[config.mk]
export PLATFORM = asap7
export DESIGN_NAME = mem_write_controller
export DESIGN_NICKNAME = d
export VERILOG_FILES = /design/src/rtl/mem_write_controller_pkg.sv /design/src/rtl/mem_write_controller_fifo.sv /design/src/rtl/mem_write_controller.sv
export SDC_FILE = /design/constraint.sdc
export NUM_CORES = 1
export LEC_CHECK = 0
export BUFFER_PORTS_ARGS = -buffer_cell BUFx2_ASAP7_75t_R
export CAP_MARGIN = 20
export CORE_MARGIN = 1.5
export CORE_UTILIZATION = 40
export CORNER = WC
export CTS_CLUSTER_DIAMETER = 50
export DETAILED_ROUTE_END_ITERATION = 7
export GPL_TIMING_DRIVEN = 0
export PLACE_DENSITY = 0.67
export SETUP_SLACK_MARGIN = 2.0
export SLEW_MARGIN = 5
export SYNTH_ARGS = -nofsm -noshare
export SYNTH_HDL_FRONTEND = slang
export SYNTH_SLANG_ARGS = --single-unit
[constraint.sdc]
# times in ps, capacitances in fF
create_clock -name clk -period 870 [get_ports clk]
set_input_delay 130.5 -clock clk [delete_from_list [all_inputs] [get_ports clk]]
set_output_delay 130.5 -clock clk [all_outputs]
set_load 1 [all_outputs]
[src/rtl/mem_write_controller_pkg.sv]
// mem_write_controller_pkg: shared DAQ constants for the readout side and the memory-write side.
package mem_write_controller_pkg;

  localparam int unsigned DAQ_WORD_BITS  = 32;
  localparam int unsigned DAQ_ADDR_BITS  = 30;
  localparam int unsigned DAQ_COUNT_BITS = 24;

  localparam int unsigned RO_CHANNELS    = 8;
  localparam int unsigned RO_SAMPLE_BITS = 12;

  localparam int unsigned DEF_ADDR_STEP  = 4;
  localparam int unsigned DEF_MAX_ADDR   = 16777212;

  typedef enum logic [2:0] {
    S_IDLE,
    S_WAIT_DATA,
    S_WRITE,
    S_WRITE_WAIT,
    S_FINISH
  } wr_state_e;

  function automatic logic [DAQ_ADDR_BITS-1:0] clamp_addr(
    input logic [DAQ_ADDR_BITS-1:0] addr,
    input logic [DAQ_ADDR_BITS-1:0] lim
  );
    return addr > lim ? lim : addr;
  endfunction

endpackage

[src/rtl/mem_write_controller_fifo.sv]
// sync_word_fifo: single-clock word FIFO; a push into a full FIFO is taken only when a pop frees a slot.
module sync_word_fifo #(
  parameter int unsigned WIDTH = 32,
  parameter int unsigned DEPTH = 4
) (
  input  logic             clk,
  input  logic             reset,
  input  logic             clr,
  input  logic             push,
  input  logic             pop,
  input  logic [WIDTH-1:0] wdata,
  output logic [WIDTH-1:0] rdata,
  output logic             full,
  output logic             empty
);

  localparam int unsigned AW = $clog2(DEPTH);

  logic [WIDTH-1:0] mem [DEPTH];
  logic [AW:0]      wptr_q, wptr_d, rptr_q, rptr_d;
  logic             do_push, do_pop;

  // Pointers carry one wrap bit so full and empty are distinguishable.
  always_comb begin
    empty   = wptr_q == rptr_q;
    full    = wptr_q == {~rptr_q[AW], rptr_q[AW-1:0]};
    do_pop  = pop && !empty;
    do_push = push && (!full || do_pop);
    wptr_d  = clr ? '0 : wptr_q + {{AW{1'b0}}, do_push};
    rptr_d  = clr ? '0 : rptr_q + {{AW{1'b0}}, do_pop};
    rdata   = mem[rptr_q[AW-1:0]];
  end

  always_ff @(posedge clk or posedge reset) begin
    if (reset) begin
      wptr_q <= '0;
      rptr_q <= '0;
    end else begin
      wptr_q <= wptr_d;
      rptr_q <= rptr_d;
    end
  end

  always_ff @(posedge clk) begin
    if (do_push && !clr) mem[wptr_q[AW-1:0]] <= wdata;
  end

endmodule

[src/rtl/mem_write_controller.sv]
// mem_write_controller: buffers strobed data words and writes them to a memory port over an address range.
module mem_write_controller
  import mem_write_controller_pkg::*;
#(
  parameter int unsigned ADDR_STEP  = DEF_ADDR_STEP,
  parameter int unsigned MAX_ADDR   = DEF_MAX_ADDR,
  parameter int unsigned FIFO_DEPTH = 4
) (
  input  logic        clk,
  input  logic        reset,
  input  logic        cntrlWriteData,
  input  logic        cntrlAbort,
  input  logic [29:0] writeAddrStart,
  input  logic [29:0] writeAddrEnd,
  input  logic [31:0] rx_data_in,
  input  logic        rx_data_ready,
  input  logic        pX_ready,
  output logic [31:0] pX_data_out,
  output logic [29:0] pX_addr,
  output logic        pX_read_write,
  output logic        pX_mem_op,
  output logic        busy,
  output logic        done,
  output logic        overflow,
  output logic [23:0] wordCount
);

  wr_state_e   state_q, state_d;
  logic [30:0] addr_q, addr_d;
  logic [29:0] end_q, end_d;
  logic [31:0] data_q, data_d;
  logic [23:0] count_q, count_d;
  logic        mem_op_q, mem_op_d;
  logic        busy_q, busy_d;
  logic        done_q, done_d;
  logic        overflow_q, overflow_d;
  logic        start, finish, advance;
  logic        fifo_push, fifo_pop, fifo_full, fifo_empty;
  logic [31:0] fifo_rdata;

  sync_word_fifo #(
    .WIDTH(32),
    .DEPTH(FIFO_DEPTH)
  ) u_fifo (
    .clk   (clk),
    .reset (reset),
    .clr   (start),
    .push  (fifo_push),
    .pop   (fifo_pop),
    .wdata (rx_data_in),
    .rdata (fifo_rdata),
    .full  (fifo_full),
    .empty (fifo_empty)
  );

  // addr_q keeps a carry bit so stepping past 2^30 still compares above the end address.
  always_comb begin
    start      = state_q == S_IDLE && cntrlWriteData;
    finish     = state_q == S_WAIT_DATA && (addr_q > {1'b0, end_q} || cntrlAbort);
    fifo_pop   = state_q == S_WAIT_DATA && !finish && !fifo_empty && pX_ready;
    advance    = state_q == S_WRITE_WAIT && !mem_op_q && pX_ready;
    fifo_push  = busy_q && rx_data_ready;
    state_d    = start                ? S_WAIT_DATA
               : finish               ? S_FINISH
               : fifo_pop             ? S_WRITE
               : state_q == S_WRITE   ? S_WRITE_WAIT
               : advance              ? S_WAIT_DATA
               : state_q == S_FINISH  ? S_IDLE
               : state_q;
    addr_d     = start ? {1'b0, writeAddrStart} : advance ? addr_q + 31'(ADDR_STEP) : addr_q;
    end_d      = start ? clamp_addr(writeAddrEnd, 30'(MAX_ADDR)) : end_q;
    data_d     = fifo_pop ? fifo_rdata : data_q;
    count_d    = start ? '0 : advance ? count_q + 24'd1 : count_q;
    overflow_d = !start && (overflow_q || (fifo_push && fifo_full && !fifo_pop));
    mem_op_d   = state_d == S_WRITE || (state_d == S_WRITE_WAIT && state_q == S_WRITE);
    busy_d     = state_d != S_IDLE;
    done_d     = state_d == S_FINISH;
  end

  always_ff @(posedge clk or posedge reset) begin
    if (reset) begin
      state_q    <= S_IDLE;
      addr_q     <= '0;
      end_q      <= '0;
      data_q     <= '0;
      count_q    <= '0;
      mem_op_q   <= 1'b0;
      busy_q     <= 1'b0;
      done_q     <= 1'b0;
      overflow_q <= 1'b0;
    end else begin
      state_q    <= state_d;
      addr_q     <= addr_d;
      end_q      <= end_d;
      data_q     <= data_d;
      count_q    <= count_d;
      mem_op_q   <= mem_op_d;
      busy_q     <= busy_d;
      done_q     <= done_d;
      overflow_q <= overflow_d;
    end
  end

  assign pX_addr       = addr_q[29:0];
  assign pX_data_out   = data_q;
  assign pX_mem_op     = mem_op_q;
  assign pX_read_write = ~mem_op_q;
  assign busy          = busy_q;
  assign done          = done_q;
  assign overflow      = overflow_q;
  assign wordCount     = count_q;

endmodule

==> impl_metrics.env, run 1 <==
export IMPL_outcome="finished clean"
export IMPL_layout_commonest_cell="BUFx2"
export IMPL_grtUsageTotal=0.08947
export IMPL_critPathLaunchType="flip-flop"
export IMPL_critPathMaxFanout=5
export IMPL_crit_chain="OR4x1, OR5x1, OR5x2, OR5x2, OR5x2, OR3x1, OR2x4, NAND2x1, AND3x2"
export IMPL_hpwl_mm=3.530
export IMPL_rsz0062_at_grt="false"
export IMPL_grt_max_degree=38
export IMPL_n_antenna_cell=0
export IMPL_floorplan_initialDensity=0.4068
export IMPL_htreeDepth=1
export IMPL_setup_ws_ps=80.03
export IMPL_hp_class="in2async"
export IMPL_nets=1923
export IMPL_setup_viol=0
export IMPL_cts_made_buffers=16
export IMPL_netlist_area_um2=187.9
export IMPL_fin_cells=1993
export IMPL_grt_first_pass_wirelength_mm=7.099
export IMPL_io_buffers=188
export IMPL_critPathArrivalTime_ps=887
export IMPL_ir_worst_vdd_uv=2561
export IMPL_drv_cap=0
export IMPL_layout_min_cycle_time_ps=790.0
export IMPL_ys_seq_area_frac=0.4488
export IMPL_dp_slack_ps=71.33
export IMPL_worstSetupPathType="reg2reg"
export IMPL_yosysWarnings=1
export IMPL_dr_wl_m4_um=517
export IMPL_finalMaxSlewViolations=0
export IMPL_cpPeakStageDelay_ps=115
export IMPL_ctsResizeCount=0
export IMPL_clk_latency_ps=126
export IMPL_timing_fmax_ghz=1.266
export IMPL_cts_tree="built"
export IMPL_drt_first_pass_iters=4
export IMPL_grt_overflow=0
export IMPL_clock_skew_ps=13.34
export IMPL_clkTransAtPathRegs_ps=25
export IMPL_drtAntennaViolNets=0
export IMPL_drive_gt1_frac=0.2785
export IMPL_worst_pin_slew_ps=147.0
export IMPL_finalHoldViolCount=0
export IMPL_drtIter0Drc=252
export IMPL_grt_pass1_vias=12900
export IMPL_die_w_um=24.67
export IMPL_place_inst=1965
export IMPL_routed_via_density=7.241
export IMPL_synth_seq_cells=252
export IMPL_vias=14430
export IMPL_end_kind="flip-flop"
export IMPL_cp_common_cell="OR5x2"
export IMPL_cts_num_sinks=252
export IMPL_p_per_area_mw_per_mm2=5442
export IMPL_synth_cell_types=36
export IMPL_m3WireLength_mm=2.198
export IMPL_cts_buffer_depth=3
export IMPL_io_pins=189
export IMPL_clockRootBuffer="BUFx8"
export IMPL_period_share=0.9080
export IMPL_postCtsSetupBuffers=0
export IMPL_core_um2=461.9
export IMPL_p_total_mw=1.195
export IMPL_drc=0
export IMPL_avgSynthCellArea_um2=0.1259
export IMPL_dieArea_um2=608.8
export IMPL_cts_hold_buf=0
export IMPL_dieHeight_um=24.67
export IMPL_area_delta_synth_final_pct=16.85
export IMPL_crit_path_top_delay_cell="DFFASRHQNx1"
export IMPL_wire_per_inst_um=2.369
export IMPL_wirelength_mm=4.721
export IMPL_gp_routability_congestion=0.5589
export IMPL_rows=79
export IMPL_netlist_instances=1493
export IMPL_fin_tns_setup_ps=0
export IMPL_m2Wirelength_mm=1.821
export IMPL_slew_headroom=0.5406
export IMPL_power_leakage_nw=2513
export IMPL_required_ps=967
export IMPL_layout_common_cells="310 x BUFx2, 287 x AO21x1, 271 x INVx1"
[synthesized netlist by cell type, drive strengths merged]
library cell | n | area share
OAI21 | 7 | 0.0043
XOR2 | 7 | 0.0060
TIEHI | 1 | 0.00023
DFFASRHQN | 124 | 0.25
OA211 | 42 | 0.026
AND5 | 3 | 0.0019
AO32 | 13 | 0.0081
BUF | 122 | 0.048
OA221 | 2 | 0.0025
AOI22 | 20 | 0.016
AOI211 | 2 | 0.0019
OR3 | 30 | 0.014
AND4 | 16 | 0.0087
OR2 | 18 | 0.0090
AO21 | 287 | 0.13
MAJ | 2 | 0.0014
OR5 | 8 | 0.0053
OA22 | 1 | 0.00078
AO22 | 14 | 0.0098
OR4 | 15 | 0.0081
AND3 | 161 | 0.075
OA21 | 44 | 0.024
AND2 | 21 | 0.010
NAND2 | 60 | 0.028
OA31 | 1 | 0.0012
XNOR2 | 27 | 0.023
AO221 | 3 | 0.0023
INV | 272 | 0.063
DFFHQN | 128 | 0.20
NOR2 | 42 | 0.020
[state kept, by name (all words and copies together), names as in the netlist, 3 cells and up]
name / count
end_q: 24
pX_data_out: 32
u_fifo.rptr_q: 3
state_q: 3
u_fifo.mem: 128
wordCount: 24
u_fifo.wptr_q: 3
addr_q: 31
[cells by family after synthesis]
group           count (synthesis)  share of synthesized area
compound gates                436                     0.2299
xor+xnor                       34                    0.02910
fa+ha+maj                       2                   0.001397
buf+inv                       394                     0.1110
flops                         252                     0.4488
other cells                     1                  0.0002328
simple gates                  374                     0.1795
[critical path, delay by kind of cell (launching register included)]
family / cells / cell delay [ps]
flip-flops: 1 / 115
AND/OR/NAND/NOR: 9 / 646
[metal layers]
metal | track usage | vias up | share of wire
M4 | 0.02403 | 145 | 0.11
M7 | 0 | - | 0
M2 | 0.2149 | 7914 | 0.39
M6 | 0 | 0 | 0
M5 | 0.02209 | 0 | 0.039
M3 | 0.1769 | 901 | 0.47
M1 | - | 5471 | -
[per-stage QoR]
stage               utilization  area [µm²]  hold slack [ps]
finish                   0.4754       219.6            24.93
global placement         0.4581       211.6            91.97
floorplan                     -       193.3            88.55
global route             0.4754       219.6            23.25
CTS                      0.4754       219.6            26.67
detailed placement       0.4603       212.6            93.31
[worst paths after layout]
kind | start | endpoint | slack, ps | cells after the start
max in group asynchronous | reset | u_fifo.rptr_q[1]$_DFF_PP0_ | 665 | 4
worst max-delay path | wordCount[5]$_DFFE_PP0P_ | wordCount[22]$_DFFE_PP0P_ | 80 | 9
worst max register to register | wordCount[5]$_DFFE_PP0P_ | wordCount[22]$_DFFE_PP0P_ | 80 | 9
worst min-delay path | reset | pX_data_out[6]$_DFFE_PP0P_ | 25 | 2
worst min register to register | end_q[15]$_DFFE_PP0P_ | end_q[15]$_DFFE_PP0P_ | 93 | 1
min in group clk | writeAddrStart[8] | addr_q[8]$_DFFE_PP0P_ | 37 | 2
[where the power goes]
part | total, mW | internal (mW) | switching [mW]
sequential | 0.490 | 0.427 | 0.0620
clock | 0.220 | 0.122 | 0.0972
combinational | 0.485 | 0.251 | 0.232
[layout make-up]
class,count,area (µm²)
multi-input cells,846,82.67
flip-flops and latches,252,84.33
clock buffers,25,6.430
repair buffers,191,14.67
fillers,2448,242.3
inverters,272,11.94
clock inverters,3,0.5249
plain buffers,122,8.967
well taps,158,4.607
tie cells,124,5.424
Power figures use the tool's default switching activity.
==> run 2: changes to the inputs <==
--- a/config.mk
+++ b/config.mk
@@ -5,6 +5,7 @@
 export SDC_FILE = /design/constraint.sdc
 export NUM_CORES = 1
 export LEC_CHECK = 0
+export ABC_AREA = 1
 export BUFFER_PORTS_ARGS = -buffer_cell BUFx2_ASAP7_75t_R
 export CAP_MARGIN = 20
 export CORE_MARGIN = 1.5
==> constraint.sdc (replaced) <==
# times in ps, capacitances in fF
create_clock -name clk -period 910 [get_ports clk]
set_input_delay 136.5 -clock clk [delete_from_list [all_inputs] [get_ports clk]]
set_output_delay 136.5 -clock clk [all_outputs]
set_load 1 [all_outputs]
==> run 2 against run 1 <==
  * Synthesized cell count rose by 5.2%
  * Largest power group is now combinational logic
  * Critical endpoint is now u_fifo.mem[1][3]$_DFFE_PP_
  * Flip-flop and latch count unchanged
  * Clock-buffer cell count rose by 1
  * Combinational power increased by 41%
  * Non-clock buffer count down 1
  * First-iteration DRC count shrank 0.40%
  * Clock power is 2% lower
==> impl_metrics.env, run 2 <==
export IMPL_synth_seq_cells=252
export IMPL_netlist_top_cells_area="DFFASRHQNx1 22%, DFFHQNx1 18%, NAND2x2 13%, AO21x1 12%, NAND2x1 5.0%"
export IMPL_synth_flop_cell="DFFHQNx1"
export IMPL_grt_pass1_vias=13760
export IMPL_m2Wirelength_mm=1.896
export IMPL_drtAntennaViolNets=0
export IMPL_ir_worst_vdd_uv=1882
export IMPL_crit_chain="XOR2x1, NOR2x1, NAND2x2, NOR2x2, AND3x1, NAND2x2, AOI21x1, AOI21x1, NOR3x1, BUFx2, BUFx2, AO21x1, NAND2x2"
export IMPL_cts_hold_buf=0
export IMPL_crit_path_top_delay_cell="DFFASRHQNx1"
export IMPL_critPathLaunchType="flip-flop"
export IMPL_core_um2=529.2
export IMPL_clk_latency_ps=124
export IMPL_period_share=0.7772
export IMPL_timing_fmax_ghz=1.414
export IMPL_io_pins=189
export IMPL_clockRootBuffer="BUFx8"
export IMPL_grt_max_degree=38
export IMPL_cts_buffer_depth=3
export IMPL_wirelength_mm=4.956
export IMPL_cpPeakStageDelay_ps=124
export IMPL_vias=14740
export IMPL_drive_gt1_frac=0.3410
export IMPL_drt_first_pass_iters=4
export IMPL_synth_most_common_cell="AO21x1"
export IMPL_grt_overflow=0
export IMPL_critPathMaxFanout=10
export IMPL_postCtsSetupBuffers=0
export IMPL_largest_register_ff_count=128
export IMPL_ys_seq_area_frac=0.3960
export IMPL_rsz0062_at_grt="false"
export IMPL_startpoint="addr_q[14]$_DFFE_PP0P_"
export IMPL_hp_class="in2async"
export IMPL_outcome="finished clean"
export IMPL_htreeDepth=1
export IMPL_dieHeight_um=26.07
export IMPL_layout_min_cycle_time_ps=707.3
export IMPL_nets=2002
export IMPL_grtUsageTotal=0.08640
export IMPL_cts_made_buffers=17
export IMPL_drtIter0Drc=251
export IMPL_p_total_mw=1.411
export IMPL_dr_wl_m4_um=414
export IMPL_required_ps=1022
export IMPL_rows=85
export IMPL_p_per_area_mw_per_mm2=5762
export IMPL_end_kind="flip-flop"
export IMPL_synth_cell_types=38
export IMPL_critPathArrivalTime_ps=820
export IMPL_reg2reg_from="addr_q[14]$_DFFE_PP0P_"
export IMPL_drc=0
export IMPL_slew_headroom=0.4319
export IMPL_floorplan_initialDensity=0.4024
export IMPL_worst_pin_slew_ps=181.8
export IMPL_layout_common_cells="294 x BUFx2, 292 x AO21x1, 187 x NAND2x2"
export IMPL_hpwl_mm=3.802
export IMPL_power_leakage_nw=2716
export IMPL_finalMaxSlewViolations=0
export IMPL_ys_top_cells_by_count="292 x AO21x1, 187 x NAND2x2, 165 x INVx1, 128 x DFFHQNx1, 124 x DFFASRHQNx1"
export IMPL_ys_async_sr_fraction=0.4921
export IMPL_setup_viol=0
export IMPL_setup_ws_ps=202.7
export IMPL_dp_slack_ps=212.6
export IMPL_io_buffers=188
export IMPL_layout_commonest_cell="BUFx2"
export IMPL_avgSynthCellArea_um2=0.1356
export IMPL_synth_area_leader_cell="DFFASRHQNx1"
export IMPL_drv_cap=0
export IMPL_cts_tree="built"
export IMPL_yosysTopAreaCellShare=0.2207
export IMPL_m3WireLength_mm=2.428
export IMPL_cts_num_sinks=252
export IMPL_netlist_instances=1571
export IMPL_ctsResizeCount=0
export IMPL_netlist_area_um2=213.0
export IMPL_area_delta_synth_final_pct=15.02
export IMPL_n_antenna_cell=0
export IMPL_dieArea_um2=679.8
export IMPL_gp_routability_congestion=0.5627
export IMPL_worstSetupPathType="reg2reg"
export IMPL_yosysWarnings=1
export IMPL_wire_per_inst_um=2.377
export IMPL_routed_via_density=7.070
export IMPL_cp_common_cell="NAND2x2"
export IMPL_clkTransAtPathRegs_ps=23
export IMPL_grt_first_pass_wirelength_mm=7.493
export IMPL_finalHoldViolCount=0
export IMPL_die_w_um=26.07
export IMPL_clock_skew_ps=11.40
## run 2: cell types whose count changed in the layout (fill, tap and decap cells not counted), sizes merged, moves of 22 or more
cell	previous run	this run
XOR2	7	29
AND3	161	71
NAND2	60	309
INV	274	189
OA211	42	3
OAI21	7	88
XNOR2	27	5
## run 2: kinds of logic (layout without fill, tap and decap cells)
| logic type | count (synthesis) | in the layout | share of synthesized area |
|---|---|---|---|
| AOI/OAI and AO/OA | 482 | 482 | 0.2245 |
| xor gates and xnor gates | 34 | 34 | 0.02609 |
| buffers and inverters | 306 | 527 | 0.09106 |
| DFF | 252 | 252 | 0.3960 |
| other | 1 | 124 | 0.0002054 |
| and+or+nand+nor | 496 | 496 | 0.2622 |
## run 2: per-layer routing
layer / GRT usage / share of wire / vias to the layer above
M7: 0 / 0 / -
M6: 0 / 0 / 0
M5: 0.02158 / 0.044 / 2
M4: 0.01934 / 0.084 / 155
M3: 0.1797 / 0.49 / 765
M2: 0.1992 / 0.38 / 8212
M1: - / - / 5606
## run 2: worst paths after layout
kind                                                     to  slack [ps]  depth (start not counted)
worst max-delay path             u_fifo.mem[1][3]$_DFFE_PP_         203                         13
worst max register to register   u_fifo.mem[1][3]$_DFFE_PP_         203                         13
worst min-delay path            pX_data_out[16]$_DFFE_PP0P_          39                          2
max in group asynchronous          wordCount[6]$_DFFE_PP0P_         700                          4
min in group clk                      addr_q[0]$_DFFE_PP0P_          42                          2
worst min register to register  u_fifo.mem[0][13]$_DFFE_PP_          75                          1
## run 2: worst max-delay path, delay by kind of cell, from the launching register on
kind	cells	cell delay [ps]
compound gates	3	159
flops	1	124
buf+inv	2	129
xor+xnor	1	57
simple gates	7	219
## run 2: cell type report
type                    count  area, µm²
plain buffers             121      11.01
clock buffers              26      6.576
clock inverters             4     0.3645
fillers                  2678      284.2
inverters                 185      8.427
multi-input cells        1012      109.2
flip-flops and latches    252      84.33
well taps                 170      4.957
tie cells                 124      5.424
repair buffers            191      14.67
## run 2: through the flow
| step | cells | hold slack [ps] | TNS [ps] | utilization | instance area, µm² |
|---|---|---|---|---|---|
| floorplan | 1694 | 72.80 | 0 | - | 218.3 |
| global placement | 2052 | 74.28 | -7717 | 0.4479 | 237.0 |
| detailed placement | 2055 | 75.27 | 0 | 0.4498 | 238.0 |
| CTS | 2085 | 35.51 | 0 | 0.4629 | 244.9 |
| global route | 2085 | 34.30 | 0 | 0.4629 | 244.9 |
| finish | 2085 | 39.23 | 0 | 0.4629 | 244.9 |
## run 2: power breakdown
| part | leakage (nW) | total (mW) | switching, mW | internal [mW] |
|---|---|---|---|---|
| Sequential | 649 | 0.515 | 0.0811 | 0.433 |
| Combinational | 1920 | 0.682 | 0.356 | 0.324 |
| Clock | 145 | 0.215 | 0.0955 | 0.119 |
==> run 3: changes to the inputs <==
--- a/config.mk
+++ b/config.mk
@@ -5,7 +5,7 @@
 export SDC_FILE = /design/constraint.sdc
 export NUM_CORES = 1
 export LEC_CHECK = 0
-export ABC_AREA = 1
+export ABC_AREA = 0
 export BUFFER_PORTS_ARGS = -buffer_cell BUFx2_ASAP7_75t_R
 export CAP_MARGIN = 20
 export CORE_MARGIN = 1.5
==> constraint.sdc (replaced) <==
# times in ps, capacitances in fF
create_clock -name clk -period 655 [get_ports clk]
set_input_delay 98.25 -clock clk [delete_from_list [all_inputs] [get_ports clk]]
set_output_delay 98.25 -clock clk [all_outputs]
set_load 1 [all_outputs]
==> run 3 against run 2 <==
  * The flow now finishes with violations (setup timing)
  * Cell area down 7.6%
  * Routed wire length down 1.5%
  * Non-clock buffer count up 63
  * Final cell count down 1.5%
  * Die area down 10%
  * Register-to-register slack worse by 230 ps
  * Power up 15%
  * Worst hold slack worse by 31 ps
  * Largest power group unchanged
==> impl_metrics.env, run 3 (synthesis results as in run 1) <==
export IMPL_grtUsageTotal=0.09088
export IMPL_reg2reg_from="state_q[0]$_DFF_PP0_"
export IMPL_drt_first_pass_iters=4
export IMPL_area_delta_synth_final_pct=20.49
export IMPL_p_sw_mw=0.5320
export IMPL_end_kind="flip-flop"
export IMPL_required_ps=743
export IMPL_worstSetupPathType="reg2reg"
export IMPL_drive_gt1_frac=0.3049
export IMPL_fin_util=0.4902
export IMPL_cts_buffer_depth=3
export IMPL_drtIter0Drc=335
export IMPL_core_um2=461.9
export IMPL_drtAntennaViolNets=0
export IMPL_swShare=0.3281
export IMPL_critPathLaunchType="flip-flop"
export IMPL_internal_power_mw=1.087
export IMPL_n_fill_cell=2413
export IMPL_routed_via_density=7.300
export IMPL_layout_common_cells="323 x BUFx2, 287 x AO21x1, 271 x INVx1"
export IMPL_clkTransAtPathRegs_ps=24
export IMPL_rows=79
export IMPL_cts_made_buffers=16
export IMPL_slew_headroom=0.6163
export IMPL_grt_first_pass_wirelength_mm=7.211
export IMPL_outcome="finished, violations left"
export IMPL_finalHoldViolCount=0
export IMPL_rsz0062_at_grt="true"
export IMPL_hpwl_mm=3.530
export IMPL_grt_max_degree=50
export IMPL_vias=14990
export IMPL_cts_num_sinks=252
export IMPL_place_inst=1965
export IMPL_clockRootBuffer="BUFx8"
export IMPL_reg2reg_depth=8
export IMPL_setup_ws_ps=-29.71
export IMPL_clock_skew_ps=10.51
export IMPL_htreeDepth=1
export IMPL_pwr_share_clk=0.171
export IMPL_grt_overflow=0
export IMPL_min_delay_start="writeAddrStart[8]"
export IMPL_layout_min_cycle_time_ps=684.7
export IMPL_n_antenna_cell=0
export IMPL_worstHoldEndpoint="addr_q[8]$_DFFE_PP0P_"
export IMPL_setup_viol=5
export IMPL_reg2reg_to="wordCount[23]$_DFFE_PP0P_"
export IMPL_nets=1985
export IMPL_clk_latency_ps=122
export IMPL_grt_pass1_vias=13140
export IMPL_dieHeight_um=24.67
export IMPL_wirelength_mm=4.882
export IMPL_power_leakage_nw=2686
export IMPL_whs_path_depth=2
export IMPL_period_share=1.045
export IMPL_drc=0
export IMPL_layout_commonest_cell="BUFx2"
export IMPL_gp_routability_congestion=0.5678
export IMPL_critPathMaxFanout=5
export IMPL_pwr_share_seq=0.396
export IMPL_worst_pin_slew_ps=122.8
export IMPL_io_buffers=188
export IMPL_drv_cap=0
export IMPL_io_pins=189
export IMPL_dieArea_um2=608.8
export IMPL_hp_class="in2reg"
export IMPL_cts_tree="built"
export IMPL_violations="setup timing"
export IMPL_largest_register_ff_count=128
export IMPL_reg2reg_slack_ps=-30
export IMPL_combPwrFrac=0.432
export IMPL_ir_worst_vdd_uv=3517
export IMPL_finalMaxSlewViolations=0
export IMPL_p_per_area_mw_per_mm2=7162
export IMPL_die_w_um=24.67
export IMPL_fin_cells=2054
export IMPL_timing_fmax_ghz=1.460
export IMPL_critPathArrivalTime_ps=772
export IMPL_wire_per_inst_um=2.377
export IMPL_floorplan_initialDensity=0.4068
-- run 3: timing repair --
action | in CTS | in global routing
gates cloned | 0 | 5
gates resized for setup | 29 | 65
endpoints found under the hold margin | 6 | 0
setup endpoints to repair | 166 | 135
pin swaps | 15 | 64
setup buffers | 33 | 26
hold buffers | 1 | 0
-- run 3: power by group through the flow --
stage / clock network, mW / registers, mW / logic (mW)
2_1_floorplan: 0 / 0.650 / 0.511
3_3_place_gp: 0 / 0.660 / 0.636
3_5_place_dp: 0 / 0.661 / 0.644
4_1_cts: 0.280 / 0.644 / 0.675
5_1_grt: 0.290 / 0.651 / 0.738
6_report: 0.278 / 0.643 / 0.701
-- run 3: stage by stage --
| step | power (mW) | cell area (µm²) | setup WS (ps) | setup TNS [ps] | hold WS (ps) |
|---|---|---|---|---|---|
| after global placement | 1.297 | 211.7 | -97.70 | -8072 | 91.91 |
| final | 1.622 | 226.4 | -29.71 | -85.02 | 7.867 |
| after global routing | 1.679 | 226.4 | -42.41 | -260.4 | 1.272 |
| after floorplan | 1.161 | 193.4 | -68.81 | -214.3 | 88.55 |
| after detailed placement | 1.305 | 212.8 | -103.0 | -8836 | 93.16 |
| after CTS | 1.599 | 222.4 | -44.53 | -147.8 | 3.149 |
-- run 3: worst max path at each step --
stage / from / end / slack (ps)
3_5_place_dp: wordCount[5]$_DFFE_PP0P_ / wordCount[23]$_DFFE_PP0P_ / -103
2_1_floorplan: wordCount[5]$_DFFE_PP0P_ / wordCount[23]$_DFFE_PP0P_ / -69
4_1_cts: wordCount[4]$_DFFE_PP0P_ / wordCount[23]$_DFFE_PP0P_ / -45
5_1_grt: wordCount[5]$_DFFE_PP0P_ / wordCount[23]$_DFFE_PP0P_ / -42
6_report: state_q[0]$_DFF_PP0_ / wordCount[23]$_DFFE_PP0P_ / -30
3_3_place_gp: wordCount[5]$_DFFE_PP0P_ / wordCount[23]$_DFFE_PP0P_ / -98
-- run 3: per-layer routing --
layer	global-route usage	up-vias	routed length [µm]
M7	0	-	0
M6	0	0	0
M5	0.02054	0	180
M4	0.02390	126	548
M3	0.1820	1054	2299
M2	0.2177	8220	1853
M1	-	5594	-
-- run 3: final cells by class --
cell class / instances / area [µm²] / share of cell area
tap: 158 / 4.607 / 0.02035
timing repair buffer: 256 / 20.34 / 0.08983
clock buffer: 24 / 6.022 / 0.02660
tie: 124 / 5.424 / 0.02396
multi-input combinational: 846 / 83.12 / 0.3671
inverter: 272 / 11.97 / 0.05287
sequential: 252 / 84.33 / 0.3725
clock inverter: 3 / 0.2916 / 0.001288
buffer: 119 / 10.31 / 0.04553
-- run 3: critical path, stage by stage, from the launching register on --
cell,delay [ps]
DFFASRHQNx1,110
OR5x2,110
OR5x2,94
OR5x2,91
OR5x2,80
OR3x1,57
OR3x1,57
XNOR2x1,23
AND2x4,30
